## src/rtl/tick_down_timer_if.sv

```systemverilog
// Bundle of tick/control inputs and count/status outputs of the interval timer.
// Latency: none; plain wires between driver and timer.
// Backpressure: none; the timer is purely reactive to tick/start/stop pulses.
interface tick_down_timer_if #(
  parameter int WIDTH  = 8,
  parameter int ECNT_W = 8
);
  logic              tick_in;
  logic              en;
  logic              start;
  logic              stop;
  logic              mode_reload;
  logic [WIDTH-1:0]  load_val;
  logic [WIDTH-1:0]  cnt;
  logic              busy;
  logic              expire;
  logic [ECNT_W-1:0] expire_cnt;

  // Driver side: prescaler ticks and control pulses in, status out.
  modport master (
    output tick_in, en, start, stop, mode_reload, load_val,
    input  cnt, busy, expire, expire_cnt
  );

  // Timer side.
  modport slave (
    input  tick_in, en, start, stop, mode_reload, load_val,
    output cnt, busy, expire, expire_cnt
  );
endinterface

```

## src/rtl/tick_down_timer.sv

```systemverilog
// Down-counting interval timer: loads an interval, decrements per prescaler tick, flags expiry.
// Latency: expire and the updated cnt appear one cycle after the tick/start edge.
// Backpressure: none; every tick is consumed, including back-to-back ticks each cycle.
module tick_down_timer #(
  parameter int WIDTH  = 8,
  parameter int ECNT_W = 8
) (
  input  logic         clk,
  input  logic         clr,
  tick_down_timer_if.slave tif
);

  typedef enum logic {IDLE, RUN} state_t;

  state_t            state_q, state_d;
  logic [WIDTH-1:0]  cnt_q, cnt_d;
  logic [WIDTH-1:0]  reload_q, reload_d;
  logic              mode_q, mode_d;
  logic              expire_q, expire_d;
  logic [ECNT_W-1:0] expire_cnt_q, expire_cnt_d;

  logic              load_zero;
  logic [ECNT_W-1:0] expire_cnt_inc;

  assign load_zero      = (tif.load_val == '0);
  // Saturating increment: all-ones holds rather than wrapping to zero.
  assign expire_cnt_inc = (expire_cnt_q == '1) ? expire_cnt_q : expire_cnt_q + ECNT_W'(1);

  // Next-state logic; priority is stop (only meaningful in RUN), then start, then tick.
  always_comb begin
    state_d      = state_q;
    cnt_d        = cnt_q;
    reload_d     = reload_q;
    mode_d       = mode_q;
    expire_d     = 1'b0;
    expire_cnt_d = expire_cnt_q;

    if ((state_q == RUN) && tif.stop) begin
      // Stop wins over a coincident final tick: no expiry is reported.
      cnt_d   = '0;
      state_d = IDLE;
    end else if (tif.start) begin
      // Start/restart; a same-cycle tick is discarded, so the interval is exact.
      if (load_zero) begin
        // Zero interval expires immediately and never enters RUN.
        cnt_d        = '0;
        expire_d     = 1'b1;
        expire_cnt_d = ECNT_W'(1);
        state_d      = IDLE;
      end else begin
        cnt_d        = tif.load_val;
        reload_d     = tif.load_val;
        mode_d       = tif.mode_reload;
        expire_cnt_d = '0;
        state_d      = RUN;
      end
    end else if ((state_q == RUN) && tif.tick_in && tif.en) begin
      if (cnt_q == WIDTH'(1)) begin
        expire_d     = 1'b1;
        expire_cnt_d = expire_cnt_inc;
        if (mode_q) begin
          cnt_d = reload_q;
        end else begin
          cnt_d   = '0;
          state_d = IDLE;
        end
      end else begin
        cnt_d = cnt_q - WIDTH'(1);
      end
    end
  end

  // State and datapath registers; reset clears everything including a pending expire pulse.
  always_ff @(posedge clk or negedge clr) begin
    if (!clr) begin
      state_q      <= IDLE;
      cnt_q        <= '0;
      reload_q     <= '0;
      mode_q       <= 1'b0;
      expire_q     <= 1'b0;
      expire_cnt_q <= '0;
    end else begin
      state_q      <= state_d;
      cnt_q        <= cnt_d;
      reload_q     <= reload_d;
      mode_q       <= mode_d;
      expire_q     <= expire_d;
      expire_cnt_q <= expire_cnt_d;
    end
  end

  assign tif.cnt        = cnt_q;
  assign tif.busy       = (state_q == RUN);
  assign tif.expire     = expire_q;
  assign tif.expire_cnt = expire_cnt_q;

endmodule

```

## src/flat_wrapper.sv

```systemverilog
// flat-port wrapper written by rule: the top's interface ports become plain ports
module tick_down_timer_flat 
#(
  parameter int WIDTH  = 8,
  parameter int ECNT_W = 8
)
  (clk, clr, tif_tick_in, tif_en, tif_start, tif_stop, tif_mode_reload, tif_load_val, tif_cnt, tif_busy, tif_expire, tif_expire_cnt);
  tick_down_timer_if #(.WIDTH(WIDTH), .ECNT_W(ECNT_W)) tif_i ();
  input  logic clk;
  input  logic clr;
  input wire logic [$bits(tif_i.tick_in)-1:0] tif_tick_in;
  input wire logic [$bits(tif_i.en)-1:0] tif_en;
  input wire logic [$bits(tif_i.start)-1:0] tif_start;
  input wire logic [$bits(tif_i.stop)-1:0] tif_stop;
  input wire logic [$bits(tif_i.mode_reload)-1:0] tif_mode_reload;
  input wire logic [$bits(tif_i.load_val)-1:0] tif_load_val;
  output wire logic [$bits(tif_i.cnt)-1:0] tif_cnt;
  output wire logic [$bits(tif_i.busy)-1:0] tif_busy;
  output wire logic [$bits(tif_i.expire)-1:0] tif_expire;
  output wire logic [$bits(tif_i.expire_cnt)-1:0] tif_expire_cnt;
  assign tif_i.tick_in = tif_tick_in;
  assign tif_i.en = tif_en;
  assign tif_i.start = tif_start;
  assign tif_i.stop = tif_stop;
  assign tif_i.mode_reload = tif_mode_reload;
  assign tif_i.load_val = tif_load_val;
  assign tif_cnt = tif_i.cnt;
  assign tif_busy = tif_i.busy;
  assign tif_expire = tif_i.expire;
  assign tif_expire_cnt = tif_i.expire_cnt;
  tick_down_timer #(.WIDTH(WIDTH), .ECNT_W(ECNT_W)) u_core (.clk(clk), .clr(clr), .tif(tif_i));
endmodule
```

## config.mk

```make
export PLATFORM = ihp-sg13g2
export DESIGN_NAME = tick_down_timer_flat
export DESIGN_NICKNAME = d
export VERILOG_FILES = /design/src/rtl/tick_down_timer_if.sv /design/src/rtl/tick_down_timer.sv /design/src/flat_wrapper.sv
export SDC_FILE = /design/constraint.sdc
export NUM_CORES = 1
export LEC_CHECK = 0
export ABC_AREA = 1
export BUFFER_PORTS_ARGS = -buffer_cell sg13g2_buf_2
export CAP_MARGIN = 20
export CORE_MARGIN = 20
export CORE_UTILIZATION = 55
export CTS_CLUSTER_DIAMETER = 50
export DETAILED_ROUTE_END_ITERATION = 8
export GPL_ROUTABILITY_DRIVEN = 0
export PLACE_DENSITY = 0.76
export REMOVE_ABC_BUFFERS = 1
export SYNTH_ARGS = -nofsm -noshare
export SYNTH_HDL_FRONTEND = slang
export SYNTH_SLANG_ARGS = --single-unit
export TNS_END_PERCENT = 100
```

## constraint.sdc

```tcl
create_clock -name clk -period 1.29 [get_ports clk]
set_input_delay 0.129 -clock clk [delete_from_list [all_inputs] [get_ports clk]]
set_output_delay 0.129 -clock clk [all_outputs]
set_load 0.005 [all_outputs]
```

## ihp-sg13g2_excerpts/config.mk

```make
# Excerpt of ihp-sg13g2/config.mk
# The design's config.mk overrides what is set with ?=.
export DONT_USE_CELLS += \
sg13g2_lgcp_1 \
sg13g2_sighold \
sg13g2_slgcp_1 \
sg13g2_dfrbp_2
export IO_PLACER_V ?= Metal2
export IO_PLACER_H ?= Metal3
export CORE_MARGIN ?= 17.5
export PLACE_DENSITY ?= 0.65
export MIN_ROUTING_LAYER    ?= Metal2
export MAX_ROUTING_LAYER    ?= Metal5
```

## ihp-sg13g2_excerpts/tech.lef

```lef
# Excerpt of ihp-sg13g2/lef/sg13g2_tech.lef
LAYER Metal2
  TYPE ROUTING ;
  DIRECTION VERTICAL ;
  PITCH 0.48 ;
  WIDTH 0.20 ;
END Metal2
LAYER Metal3
  TYPE ROUTING ;
  DIRECTION HORIZONTAL ;
  PITCH 0.42 ;
  WIDTH 0.20 ;
END Metal3
LAYER Metal4
  TYPE ROUTING ;
  DIRECTION VERTICAL ;
  PITCH 0.48 ;
  WIDTH 0.20 ;
END Metal4
LAYER Metal5
  TYPE ROUTING ;
  DIRECTION HORIZONTAL ;
  PITCH 0.42 ;
  WIDTH 0.20 ;
END Metal5
# Excerpt of ihp-sg13g2/lef/sg13g2_stdcell.lef
SITE CoreSite
  CLASS CORE ;
  SIZE 0.48 BY 3.78 ;
END CoreSite
```

## ihp-sg13g2_excerpts/setRC.tcl

```tcl
# Excerpt of ihp-sg13g2/setRC.tcl
# Resistance in kohm and capacitance in pF, per um of wire. Final timing uses extracted values instead.
set_layer_rc -layer Metal2 -resistance 2.53519E-03 -capacitance 1.69121E-04
set_layer_rc -layer Metal3 -resistance 1.54329E-03 -capacitance 1.82832E-04
set_layer_rc -layer Metal4 -resistance 6.31424E-04 -capacitance 1.66454E-04
set_layer_rc -layer Metal5 -resistance 6.84051E-04 -capacitance 8.57431E-05
set_wire_rc -signal -resistance 2.07259E-03 -capacitance 1.73072E-04
set_wire_rc -clock -resistance 2.48603E-03 -capacitance 1.44812E-04
```

## ihp-sg13g2_excerpts/cells.lib

```liberty
/* Parts of the Liberty data used for synthesis and timing (excerpt, values as in the source). It
   holds, for a selection of cell families, the type with the most total area after synthesis of the
   first run. Some cells of the worst setup path after synthesis of the first run are included.
   Delay tables are given for some arcs of that path, cut to the rows and columns near its slews and
   loads. The other tables are samples, cut to their first index points. Other cells, attributes and
   tables are omitted. */
/* ihp-sg13g2/lib/sg13g2_stdcell_typ_1p20V_25C.lib */
library (sg13g2_stdcell_typ_1p20V_25C) {
  delay_model : table_lookup;
  capacitive_load_unit (1,pf);
  leakage_power_unit : "1pW";
  time_unit : "1ns";
  voltage_unit : "1V";
  nom_temperature : 25;
  nom_voltage : 1.2;
  operating_conditions (sg13g2_stdcell_typ_1p20V_25C) {
    process : 1;
    temperature : 25;
    voltage : 1.2;
  }
  lu_table_template (TIMING_DELAY_7x7ds1) {
    variable_1 : input_net_transition;
    variable_2 : total_output_net_capacitance;
  }
  power_lut_template (passive_POWER_7x1ds1) {
    variable_1 : input_transition_time;
  }
  cell (sg13g2_dfrbpq_1) {
    area : 48.9888;
    cell_leakage_power : 510.516;
    pin (Q) {
      direction : "output";
      function : "IQ";
      timing () {
        related_pin : "CLK";
        timing_sense : non_unate;
        timing_type : rising_edge;
        cell_rise (TIMING_DELAY_7x7ds1) {
          index_1 ("0.0186, 0.0966");
          index_2 ("0.001, 0.0234, 0.039");
          values ( \
            "0.156312, 0.221556, 0.264872", \
            "0.193883, 0.259702, 0.303134" \
          );
        }
      }
    }
    pin (CLK) {
      direction : "input";
      capacitance : 0.00276968;
      rise_capacitance : 0.00296935;
      fall_capacitance : 0.00253673;
      internal_power () {
        rise_power (passive_POWER_7x1ds1) {
          index_1 ("0.0186, 0.0966");
          values ( \
            "0.0110468, 0.0106605" \
          );
        }
      }
    }
    pin (D) {
      direction : "input";
      capacitance : 0.00141962;
      rise_capacitance : 0.00140953;
      fall_capacitance : 0.00142972;
    }
    pin (RESET_B) {
      direction : "input";
      capacitance : 0.00508666;
      rise_capacitance : 0.00509659;
      fall_capacitance : 0.00507838;
    }
    ff (IQ,IQN) {
      clear : "RESET_B'";
      clocked_on : "CLK";
      next_state : "D";
    }
  }
  cell (sg13g2_nand2_1) {
    area : 7.2576;
    cell_leakage_power : 81.2456;
    pin (Y) {
      direction : "output";
      function : "!(A*B)";
      timing () {
        related_pin : "A";
        timing_sense : negative_unate;
        timing_type : combinational;
        cell_rise (TIMING_DELAY_7x7ds1) {
          index_1 ("0.0186, 0.0966");
          index_2 ("0.001, 0.0234");
          values ( \
            "0.022718, 0.0868603", \
            "0.0437056, 0.129513" \
          );
        }
      }
    }
    pin (A) {
      direction : "input";
      capacitance : 0.00288593;
      rise_capacitance : 0.00292764;
      fall_capacitance : 0.00284422;
    }
    pin (B) {
      direction : "input";
      capacitance : 0.00297812;
      rise_capacitance : 0.00309603;
      fall_capacitance : 0.0028602;
    }
  }
  cell (sg13g2_nand2_2) {
    area : 10.8864;
    pin (Y) {
      direction : "output";
      function : "!(A*B)";
      timing () {
        related_pin : "A";
        timing_sense : negative_unate;
        timing_type : combinational;
        cell_rise (TIMING_DELAY_7x7ds1) {
          index_1 ("0.0186, 0.0966, 0.174");
          index_2 ("0.001, 0.0468");
          values ( \
            "0.0204448, 0.0866931", \
            "0.0389719, 0.129352", \
            "0.0479238, 0.162963" \
          );
        }
        cell_fall (TIMING_DELAY_7x7ds1) {
          index_1 ("0.0186, 0.0966, 0.174");
          index_2 ("0.001, 0.0468");
          values ( \
            "0.027759, 0.128487", \
            "0.0486642, 0.169885", \
            "0.0604594, 0.205843" \
          );
        }
      }
    }
    pin (A) {
      direction : "input";
      capacitance : 0.00559162;
      rise_capacitance : 0.00568422;
      fall_capacitance : 0.00549903;
    }
    pin (B) {
      direction : "input";
      capacitance : 0.00571313;
      rise_capacitance : 0.00595231;
      fall_capacitance : 0.00547395;
    }
  }
  cell (sg13g2_nor2_1) {
    area : 7.2576;
    cell_leakage_power : 82.9235;
    pin (Y) {
      direction : "output";
      function : "!(A+B)";
    }
    pin (A) {
      direction : "input";
      capacitance : 0.00304068;
      rise_capacitance : 0.00301218;
      fall_capacitance : 0.00306918;
    }
    pin (B) {
      direction : "input";
      capacitance : 0.00291906;
      rise_capacitance : 0.00299277;
      fall_capacitance : 0.00284534;
    }
  }
  cell (sg13g2_nor3_2) {
    area : 16.3296;
    pin (Y) {
      direction : "output";
      function : "!(A+B+C)";
      timing () {
        related_pin : "C";
        timing_sense : negative_unate;
        timing_type : combinational;
        cell_rise (TIMING_DELAY_7x7ds1) {
          index_1 ("0.0966, 0.174");
          index_2 ("0.001, 0.0468, 0.078");
          values ( \
            "0.0695274, 0.282839, 0.420789", \
            "0.0837911, 0.313448, 0.451341" \
          );
        }
      }
    }
    pin (A) {
      direction : "input";
      capacitance : 0.00575969;
      rise_capacitance : 0.00569391;
      fall_capacitance : 0.00582547;
    }
    pin (B) {
      direction : "input";
      capacitance : 0.0057518;
      rise_capacitance : 0.00575015;
      fall_capacitance : 0.00575344;
    }
    pin (C) {
      direction : "input";
      capacitance : 0.00557185;
      rise_capacitance : 0.00574315;
      fall_capacitance : 0.00540054;
    }
  }
}
```

### Cells and area after synthesis of the first run, for the excerpt's cell types

Instances and area:

| library cell | number | area (sq um) |
|---|---|---|
| dfrbpq_1 | 27 | 1322.7 |
| nand2_1 | 49 | 355.6 |
| nor2_1 | 35 | 254.0 |
| nand2_2 | 3 | 32.7 |
| nor3_2 | 1 | 16.3 |
| types not in the excerpt (18) | 99 | 867.1 |
| all cells | 214 | 2848.5 |

### Slew, load and delay along the worst setup path after synthesis of the first run

No wires, ideal clock.

| launch | value |
|---|---|
| path type | reg2reg |
| launch clock arrival | 0.0000 ns |

Arc by arc:

| library cell | timing arc | transitions | slew at the input (ns) | load (pF) | cell delay (ns) |
|---|---|---|---|---|---|
| dfrbpq_1 | CLK->Q | rise->rise | 0.0000 | 0.0196 | 0.2014 |
| nand3_1 | B->Y | rise->fall | 0.0885 | 0.0111 | 0.1408 |
| nor3_2 | C->Y | fall->rise | 0.1204 | 0.0118 | 0.1256 |
| nand4_1 | A->Y | rise->fall | 0.1226 | 0.0083 | 0.1522 |
| nand2_2 | A->Y | fall->rise | 0.1394 | 0.0290 | 0.1075 |
| nand2_2 | A->Y | rise->fall | 0.0881 | 0.0254 | 0.1098 |
| nand2_1 | A->Y | fall->rise | 0.0943 | 0.0029 | 0.0504 |
| nand2_1 | A->Y | rise->fall | 0.0382 | 0.0014 | 0.0378 |

| end of the path | value |
|---|---|
| arrival time | 0.9254 ns |
| data required time | 1.1704 ns |
| setup slack | 0.2450 ns |

==> metrics.txt, run 1 <==
outcome complete, no violations; minimum clock period 1.16 ns; core area 4870 sq um; Row Count 18; count leader, synth nand2_1; power per cell area 605 nW/um^2; slowest stage delay, CP ~0.22 ns; Fill cells 274; distinct cell type count after synthesis 23; GRT Residual Overflow 0; critical path required time 1.37 ns; Die Area between 10,000 and 15,000 sq um; overall routing resource usage 0.0619; Max Cap Violations 0; Post-CTS Setup Inserts 0; Post-synth top flop dfrbpq_1; Arrival @ worst endpoint ~1.2 ns; Post-Syn Area 2850 sq um; CTS clock-pin slew for the worst setup and hold paths 0.05 ns; Top Ports 33; final period utilization 0.897; Initial Util 0.585; Critical Path Start Type flip-flop; via count 1,489; maximum VDD drop 6.42 mV; port bufs 32; clock buffer count from CTS 5; count of warnings emitted by yosys 1; synth-to-layout area growth 16.1%; CTS sink cnt 27; fraction of layout cells with a size suffix above 1 0.177; Post-Syn Area per Cell 13.3 sq um; largest area contributor in the netlist dfrbpq_1; top cells by area, synth dfrbpq_1, nand2_1, nor2_1, nand3_1, inv_1; post_cts resized 0; TritonCTS clock tree done; Skew-Pair Late Insertion Delay 0.19 ns; # setup viols final 0; max-fanout violation count 0; initial antenna violation count 0; Yosys reg bits 27; FMAX 864 MHz; First DRT Iteration DRCs 67; H-tree levels 2; Yosys top cell area share 0.464; Setup Skew 0.00798 ns; post-DR vias/cell 5.60; Die W 112 um; Lkg Pwr between 100 and 150 nW; top post-synthesis cells by count nand2_1, nor2_1, dfrbpq_1; Post-CTS Hold Buffers 0; RSZ-0062 raised after global routing no; post-detail-place hpwl roughly 4300 um; largest net degree at the start of global routing 9; Least-Margin Pin Slew 0.247 ns; vias in the first global route 1,496; CP Max Fanout 6; hold violation count in the final report 0; Slowest cell on crit path dfrbpq_1; Layout Nets 282; tap cell count 0; diodes inserted 0; Setup Slack @ Placement 0.139 ns; DIE HEIGHT 112 um; max-slew violations 0; worst-path cell chain nor2_2 > nand3_1 > nor2_1 > nand2_1 > nor2_1 > nand2_2 > buf_1 > nand3_1 > nand2_1; critical path type reg -> reg; first-pass GRT wire length 8700 um; Rel. slew slack 0.901; Mapped Cells approximately 210; Routed Wire Length between 5000 and 6000 um; root buf cell buf_4; Post-Route Setup TNS 0 ns; DRC violations left 0; drt pass-1 iters 4; CTS Buffer Depth 2; WL/cell between 15 and 20 um; kind of end point of the critical path flip-flop; final setup margin 0.133 ns; Hold WC Path Type in -> reg; register area share after synthesis 0.464; Final ANT Viol Nets 0
==> layer usage <==
metal / up-vias / GRT usage / wire (um) / part of all wire
Metal5: - / 0 / 0 / 0
Metal1: 803 / - / - / -
Metal2: 666 / 0.164 / 2970 / 0.56
Metal4: 0 / 0 / 73 / 0.014
Metal3: 20 / 0.0933 / 2230 / 0.42
==> final timing paths <==
kind / end / slack [ns] / startpoint / cells after the start
max in group asynchronous: u_core.tif.cnt[0]$_DFFE_PN0P_ / 0.80 / clr / 2
worst max register to register: u_core.tif.expire_cnt[1]$_DFFE_PN0P_ / 0.13 / u_core.tif.cnt[3]$_DFFE_PN0P_ / 9
min in group asynchronous: u_core.tif.busy$_DFFE_PN0P_ / 0.17 / clr / 1
worst min register to register: u_core.reload_q[7]$_DFFE_PN0P_ / 0.30 / u_core.reload_q[7]$_DFFE_PN0P_ / 2
worst min-delay path: u_core.mode_q$_DFFE_PN0P_ / 0.1 / tif_mode_reload / 3
worst max-delay path: u_core.tif.expire_cnt[1]$_DFFE_PN0P_ / 0.13 / u_core.tif.cnt[3]$_DFFE_PN0P_ / 9
==> flip-flops by register name (all words and copies together), names as in the netlist <==
name and count:
u_core.mode_q 1, u_core.tif.expire 1, u_core.tif.expire_cnt 8, u_core.tif.busy 1, u_core.tif.cnt 8, u_core.reload_q 8
==> critical path: cells and delay by family, from the launching register on <==
| family | cells | cell delay [ns] |
|---|---|---|
| buffers and inverters | 1 | 0.13 |
| flip-flops | 1 | 0.22 |
| AND/OR/NAND/NOR | 8 | 0.68 |
==> logic make-up (layout without fill, tap and decap cells) <==
family                    count (synthesis)  after routing  share of synthesized area
buffers and inverters                    31             83                     0.0694
and+or+nand+nor                         132            132                      0.374
DFF                                      27             27                      0.464
AOI/OAI and AO/OA                        18             18                     0.0617
xor gates and xnor gates                  6              6                     0.0306
==> power breakdown <==
| group | switching [mW] | internal (mW) | total (mW) |
|---|---|---|---|
| Combinational | 0.208 | 0.158 | 0.366 |
| Clock | 0.175 | 0.146 | 0.321 |
| Sequential | 0.0548 | 1.26 | 1.31 |
==> layout make-up <==
type                            count  area, sq um  area share
Sequential cell                    27         1320       0.400
Inverter                           27          151      0.0456
Clock inverter                      1         5.44     0.00165
Timing Repair Buffer               50          423       0.128
Clock buffer                        5         72.6      0.0220
Multi-Input combinational cell    156         1330       0.403
==> through the flow <==
stage               power (mW)  area [sq um]  std cells  hold slack, ns  utilization
floorplan                 1.53          2800        210           0.226            -
global placement          1.69          3220        260           0.285        0.663
detailed placement        1.70          3220        260           0.288        0.663
CTS                       2.01          3300        266          0.0918        0.679
global route              2.09          3310        266          0.0856        0.679
finish                    2.00          3310        266          0.0966        0.679
==> placed cells by master (no fill, tap or decap), drive strengths merged <==
cell / Yosys / layout
buf: 4 / 55
xor2: 1 / 1
a22oi: 4 / 4
nand3: 22 / 22
dfrbpq: 27 / 27
o21ai: 7 / 7
nor2: 36 / 36
nand2: 52 / 52
nor4: 1 / 1
nor3: 8 / 8
inv: 27 / 28
nor2b: 4 / 4
a21oi: 7 / 7
nand4: 2 / 2
nand2b: 7 / 7
xnor2: 5 / 5
No activity file was read; power rests on OpenSTA's default activity.
==> run 2, diff against run 1 <==
PLACE_DENSITY = default   (was 0.76)
PLACE_DENSITY_LB_ADDON = 0.05   (was default)
==> metrics.txt, run 2 (synthesized netlist as in run 1, its figures left out) <==
Arrival @ worst endpoint 1.33 ns (was 1.24 ns); final period utilization 0.969 (was 0.897); root buf cell buf_4 (unchanged); largest net degree at the start of global routing 9 (unchanged); vias in the first global route 1,539 (was 1,496); max-fanout violation count 0 (unchanged); Least-Margin Pin Slew 0.219 ns (was 0.247 ns); maximum VDD drop 22.9 mV (was 6.42 mV); post-DR vias/cell 5.77 (was 5.60); Final Instance Area 3350 sq um (was 3310 sq um); hold violation count in the final report 0 (unchanged); synth-to-layout area growth 17.6% (was 16.1%); CTS sink cnt 27 (unchanged); Skew-Pair Late Insertion Delay 0.20 ns (was 0.19 ns); Most Crowded Layer GR Metal2 (unchanged); Metal2 track demand over resource 0.168 (was 0.164); DIE HEIGHT 112 um (unchanged); Gate power share 0.183 (about the same); NetSw 0.434 mW (was 0.438 mW); Lkg Pwr 109 nW (about the same); Layout Nets 288 (was 282); CP bufs+invs 0 (was 1); final non-filler cell total 272 (was 266); worst-path cell chain nand3_1 > nor3_2 > nand4_1 > nand2_2 > nand2_2 > nand2_1 > nand2_1 (was nor2_2 > nand3_1 > nor2_1 > nand2_1 > nor2_1 > nand2_2 > buf_1 > nand3_1 > nand2_1); # setup viols final 0 (unchanged); DRC violations left 0 (unchanged); CP Max Fanout 8 (was 6); post-detail-place hpwl 4310 um (was 4320 um); First DRT Iteration DRCs 97 (was 67); minimum clock period 1.25 ns (was 1.16 ns); CP top delay family simple AND/OR/NAND/NOR gates (unchanged); Routed Wire Length 5500 um (was 5270 um); Slowest cell on crit path dfrbpq_2 (was dfrbpq_1); first-pass GRT wire length 8750 um (was 8700 um); Cell Area, Placed 3200 sq um (was 3220 sq um); power per cell area 597 nW/um^2 (was 605 nW/um^2); slowest stage delay, CP 0.23 ns (was 0.22 ns); kind of end point of the critical path flip-flop (unchanged); drt pass-1 iters 4 (unchanged); diodes inserted 0 (unchanged); port bufs 32 (unchanged); CTS Buffer Depth 2 (unchanged); Final ANT Viol Nets 0 (unchanged); part of the power in registers 0.660 (was 0.657); CTS clock-pin slew for the worst setup and hold paths 0.05 ns (about the same); H-tree levels 2 (unchanged); outcome complete, no violations (unchanged); max-slew violations 0 (unchanged); Metal3 GRT Util 0.0910 (was 0.0933); Rel. slew slack 0.913 (was 0.901); WL/cell 20.2 um (was 19.8 um); Critical Path Start Type flip-flop (unchanged); Hold WC Path Type in -> reg (unchanged); Pint 1.57 mW (was 1.56 mW); GR Util Metal4 0 (unchanged); critical path type reg -> reg (unchanged); Die Area 12,500 sq um (unchanged); Fill cells 260 (was 274); initial antenna violation count 0 (unchanged); clock buffer count from CTS 5 (unchanged); overall routing resource usage 0.0622 (was 0.0619); Post-CTS Hold Buffers 0 (unchanged); Row Count 18 (unchanged); dpl cells 257 (was 260); Max Cap Violations 0 (unchanged); Initial Util 0.585 (unchanged); Die W 112 um (unchanged); Post-Route Setup TNS 0 ns (unchanged); switch share 0.217 (was 0.219); GRT Residual Overflow 0 (unchanged); FMAX 800 MHz (was 864 MHz); Top Ports 33 (unchanged); Setup Skew 0.00678 ns (was 0.00798 ns); Clk pwr share 0.157 (was 0.160); fraction of layout cells with a size suffix above 1 0.180 (was 0.177); commonest non-fill, non-tap cell in the layout nand2_1 (unchanged); most frequent cells in the layout nand2_1, nor2_1, buf_2 (unchanged); via count 1,570 (was 1,489); critical path required time 1.37 ns (about the same); tap cell count 0 (unchanged); r2r setup slk 0.04 ns (was 0.13 ns); TritonCTS clock tree done (unchanged); core area 4870 sq um (unchanged)
run 2: timing repair:
action                     in CTS  in global routing
gates resized for setup         0                  3
setup buffers                   0                  9
setup endpoints to repair       0                  8
run 2: layout make-up:
type / count / area [sq um] / area share
Clock buffer: 5 / 72.6 / 0.0217
Multi-Input combinational cell: 156 / 1330 / 0.396
Timing Repair Buffer: 56 / 468 / 0.140
Inverter: 27 / 151 / 0.0449
Clock inverter: 1 / 5.44 / 0.00162
Sequential cell: 27 / 1330 / 0.396
run 2: through the flow:
step	hold slack [ns]	worst slack (ns)	util	total power [mW]
floorplan	0.226	0.245	-	1.53
global placement	0.286	0.0933	0.658	1.67
detailed placement	0.290	0.0690	0.658	1.69
CTS	0.103	0.0416	0.674	2.00
global route	0.100	-0.0775	0.689	2.09
finish	0.108	0.0398	0.689	2.00
run 2: worst paths after layout:
kind / from / end / cells after the start
max in group asynchronous: clr / u_core.tif.cnt[2]$_DFFE_PN0P_ / 2
worst min register to register: u_core.reload_q[5]$_DFFE_PN0P_ / u_core.reload_q[5]$_DFFE_PN0P_ / 2
min in group asynchronous: clr / u_core.tif.busy$_DFFE_PN0P_ / 1
worst max register to register: u_core.tif.expire_cnt[0]$_DFFE_PN0P_ / u_core.tif.expire_cnt[1]$_DFFE_PN0P_ / 7
worst max-delay path: u_core.tif.expire_cnt[0]$_DFFE_PN0P_ / u_core.tif.expire_cnt[1]$_DFFE_PN0P_ / 7
worst min-delay path: tif_mode_reload / u_core.mode_q$_DFFE_PN0P_ / 3
run 2: worst register-to-register path: stages (launching register included):
cell and delay (ns):
dfrbpq_2 0.23, nand3_1 0.16, nor3_2 0.17, nand4_1 0.21, nand2_2 0.11, nand2_2 0.15, nand2_1 0.07, nand2_1 0.05
run 2: per-layer routing:
layer   share of wire  up-vias  routed length, um
Metal2           0.56      718               3080
Metal1              -      813                  -
Metal3           0.41       37               2250
Metal4          0.028        2                155
Metal5         0.0022        -                 12
run 2: power groups by stage:
stage / combinational [mW] / sequential [mW] / clock (mW)
2_1_floorplan: 0.197 / 1.33 / 0
3_3_place_gp: 0.345 / 1.33 / 0
3_5_place_dp: 0.353 / 1.33 / 0
4_1_cts: 0.357 / 1.32 / 0.324
5_1_grt: 0.410 / 1.33 / 0.349
6_report: 0.367 / 1.32 / 0.314
==> run 3, diff against run 2 <==
BUFFER_PORTS_ARGS = -buffer_cell sg13g2_buf_1   (was -buffer_cell sg13g2_buf_2)
SKIP_LAST_GASP = 1   (was default)
==> metrics.txt, run 3 (synthesized netlist as in run 1, its figures left out) <==
outcome complete, no violations (unchanged); dpl cells 254 (was 257); Critical Path Start Type flip-flop (unchanged); diodes inserted 0 (unchanged); tap cell count 0 (unchanged); post-DR vias/cell 5.71 (was 5.77); minimum clock period 1.21 ns (was 1.25 ns); Top Ports 33 (unchanged); CTS sink cnt 27 (unchanged); hold violation count in the final report 0 (unchanged); initial antenna violation count 0 (unchanged); H-tree levels 2 (unchanged); DR WL Metal3 2190 um (was 2250 um); Seq. cell area 1330 sq um (unchanged); critical path required time 1.37 ns (about the same); fraction of layout cells with a size suffix above 1 0.0674 (was 0.180); via count 1,524 (was 1,570); power per cell area 605 nW/um^2 (was 597 nW/um^2); # setup viols final 0 (unchanged); final non-filler cell total 267 (was 272); core area 4870 sq um (unchanged); most frequent cells in the layout buf_1, nand2_1, nor2_1 (was nand2_1, nor2_1, buf_2); commonest non-fill, non-tap cell in the layout buf_1 (was nand2_1); Max Cap Violations 0 (unchanged); kind of end point of the critical path flip-flop (unchanged); Die W 112 um (unchanged); max-fanout violation count 0 (unchanged); Skew-Pair Late Insertion Delay 0.20 ns (about the same); first-pass GRT wire length 8660 um (was 8750 um); Slowest cell on crit path dfrbpq_1 (was dfrbpq_2); Die Area 12,500 sq um (unchanged); FMAX 827 MHz (was 800 MHz); Final ANT Viol Nets 0 (unchanged); TritonCTS clock tree done (unchanged); overall routing resource usage 0.0623 (was 0.0622); final period utilization 0.937 (was 0.969); synth-to-layout area growth 15.0% (was 17.6%); Setup Skew 0.00449 ns (was 0.00678 ns); maximum VDD drop 6.06 mV (was 22.9 mV); worst-path cell chain nand3_1 > nor3_2 > nand4_1 > nand2_2 > buf_1 > nand3_1 > nand2_1 (was nand3_1 > nor3_2 > nand4_1 > nand2_2 > nand2_2 > nand2_1 > nand2_1); Routed Wire Length 5310 um (was 5500 um); Post-CTS Hold Buffers 0 (unchanged); DRC violations left 0 (unchanged); CTS Buffer Depth 2 (unchanged); WL/cell 19.9 um (was 20.2 um); Lkg Pwr 113 nW (was 109 nW); most used cell, CP nand3_1; post-detail-place hpwl 4220 um (was 4310 um); CTS clock-pin slew for the worst setup and hold paths 0.05 ns (about the same); Worst Hold Slack 0.103 ns (was 0.108 ns); Rel. slew slack 0.896 (was 0.913); root buf cell buf_4 (unchanged); CP top delay family simple AND/OR/NAND/NOR gates (unchanged); largest net degree at the start of global routing 9 (unchanged); Row Count 18 (unchanged); Layout Nets 283 (was 288); CP Max Fanout 6 (was 8); Metal4 wire len 261 um (was 155 um); vias in the first global route 1,469 (was 1,539); max-slew violations 0 (unchanged); Util after Layout 0.673 (was 0.689); GRT Residual Overflow 0 (unchanged); critical path type reg -> reg (unchanged); Multi-input gate area 1340 sq um (was 1330 sq um); slowest stage delay, CP 0.22 ns (was 0.23 ns); DIE HEIGHT 112 um (unchanged); port bufs 32 (unchanged); First DRT Iteration DRCs 104 (was 97); Least-Margin Pin Slew 0.261 ns (was 0.219 ns); Initial Util 0.585 (unchanged); Arrival @ worst endpoint 1.28 ns (was 1.33 ns); clock buffer count from CTS 5 (unchanged); Hold WC Path Type in -> reg (unchanged); drt pass-1 iters 4 (unchanged); CP bufs+invs 1 (was 0); Fill cells 252 (was 260); Metal2 wire length 2860 um (was 3080 um)
-- run 3: final cells by class --
cell class | count | area share
clock buffer | 5 | 0.0221
clock inverter | 1 | 0.00166
inverter | 27 | 0.0460
multi-input combinational | 156 | 0.408
sequential | 27 | 0.405
timing repair buffer | 51 | 0.118
-- run 3: worst paths after layout --
kind / from / endpoint / slack, ns / cells past startpoint
max in group asynchronous: clr / u_core.reload_q[3]$_DFFE_PN0P_ / 0.78 / 2
min: tif_mode_reload / u_core.mode_q$_DFFE_PN0P_ / 0.10 / 3
min in group asynchronous: clr / u_core.tif.busy$_DFFE_PN0P_ / 0.20 / 1
min reg2reg: u_core.reload_q[4]$_DFFE_PN0P_ / u_core.reload_q[4]$_DFFE_PN0P_ / 0.30 / 2
max reg2reg: u_core.tif.expire_cnt[2]$_DFFE_PN0P_ / u_core.tif.expire_cnt[3]$_DFFE_PN0P_ / 0.08 / 7
max: u_core.tif.expire_cnt[2]$_DFFE_PN0P_ / u_core.tif.expire_cnt[3]$_DFFE_PN0P_ / 0.08 / 7
-- run 3: repair_timing --
action | CTS | global route
endpoints found under the setup margin | 0 | 8
setup buffers | 0 | 7
gates resized for setup | 0 | 4
-- run 3: layer usage --
layer | track usage | vias up | part of all wire
Metal1 | - | 812 | -
Metal2 | 0.170 | 658 | 0.54
Metal3 | 0.0898 | 54 | 0.41
Metal4 | 0 | 0 | 0.049
Metal5 | 0 | - | 0
-- run 3: worst reg2reg max path, stage delays in order, from the launching register on --
cell	delay, ns
dfrbpq_1	0.22
nand3_1	0.16
nor3_2	0.17
nand4_1	0.18
nand2_2	0.10
buf_1	0.12
nand3_1	0.09
nand2_1	0.06
-- run 3: stage by stage --
step | setup slack [ns] | TNS (ns) | instance area (sq um) | total power [mW]
2_1_floorplan | 0.245 | 0 | 2800 | 1.53
3_3_place_gp | 0.0944 | 0 | 3140 | 1.66
3_5_place_dp | 0.0720 | 0 | 3140 | 1.67
4_1_cts | 0.0524 | 0 | 3220 | 1.98
5_1_grt | -0.0290 | -0.0292 | 3280 | 2.08
6_report | 0.0814 | 0 | 3280 | 1.98
-- run 3: report_power, final --
group          internal, mW  switching (mW)  total [mW]
Combinational         0.143           0.198       0.341
Sequential             1.26          0.0624        1.32
Clock                 0.146           0.171       0.317
Total                  1.55           0.431        1.98
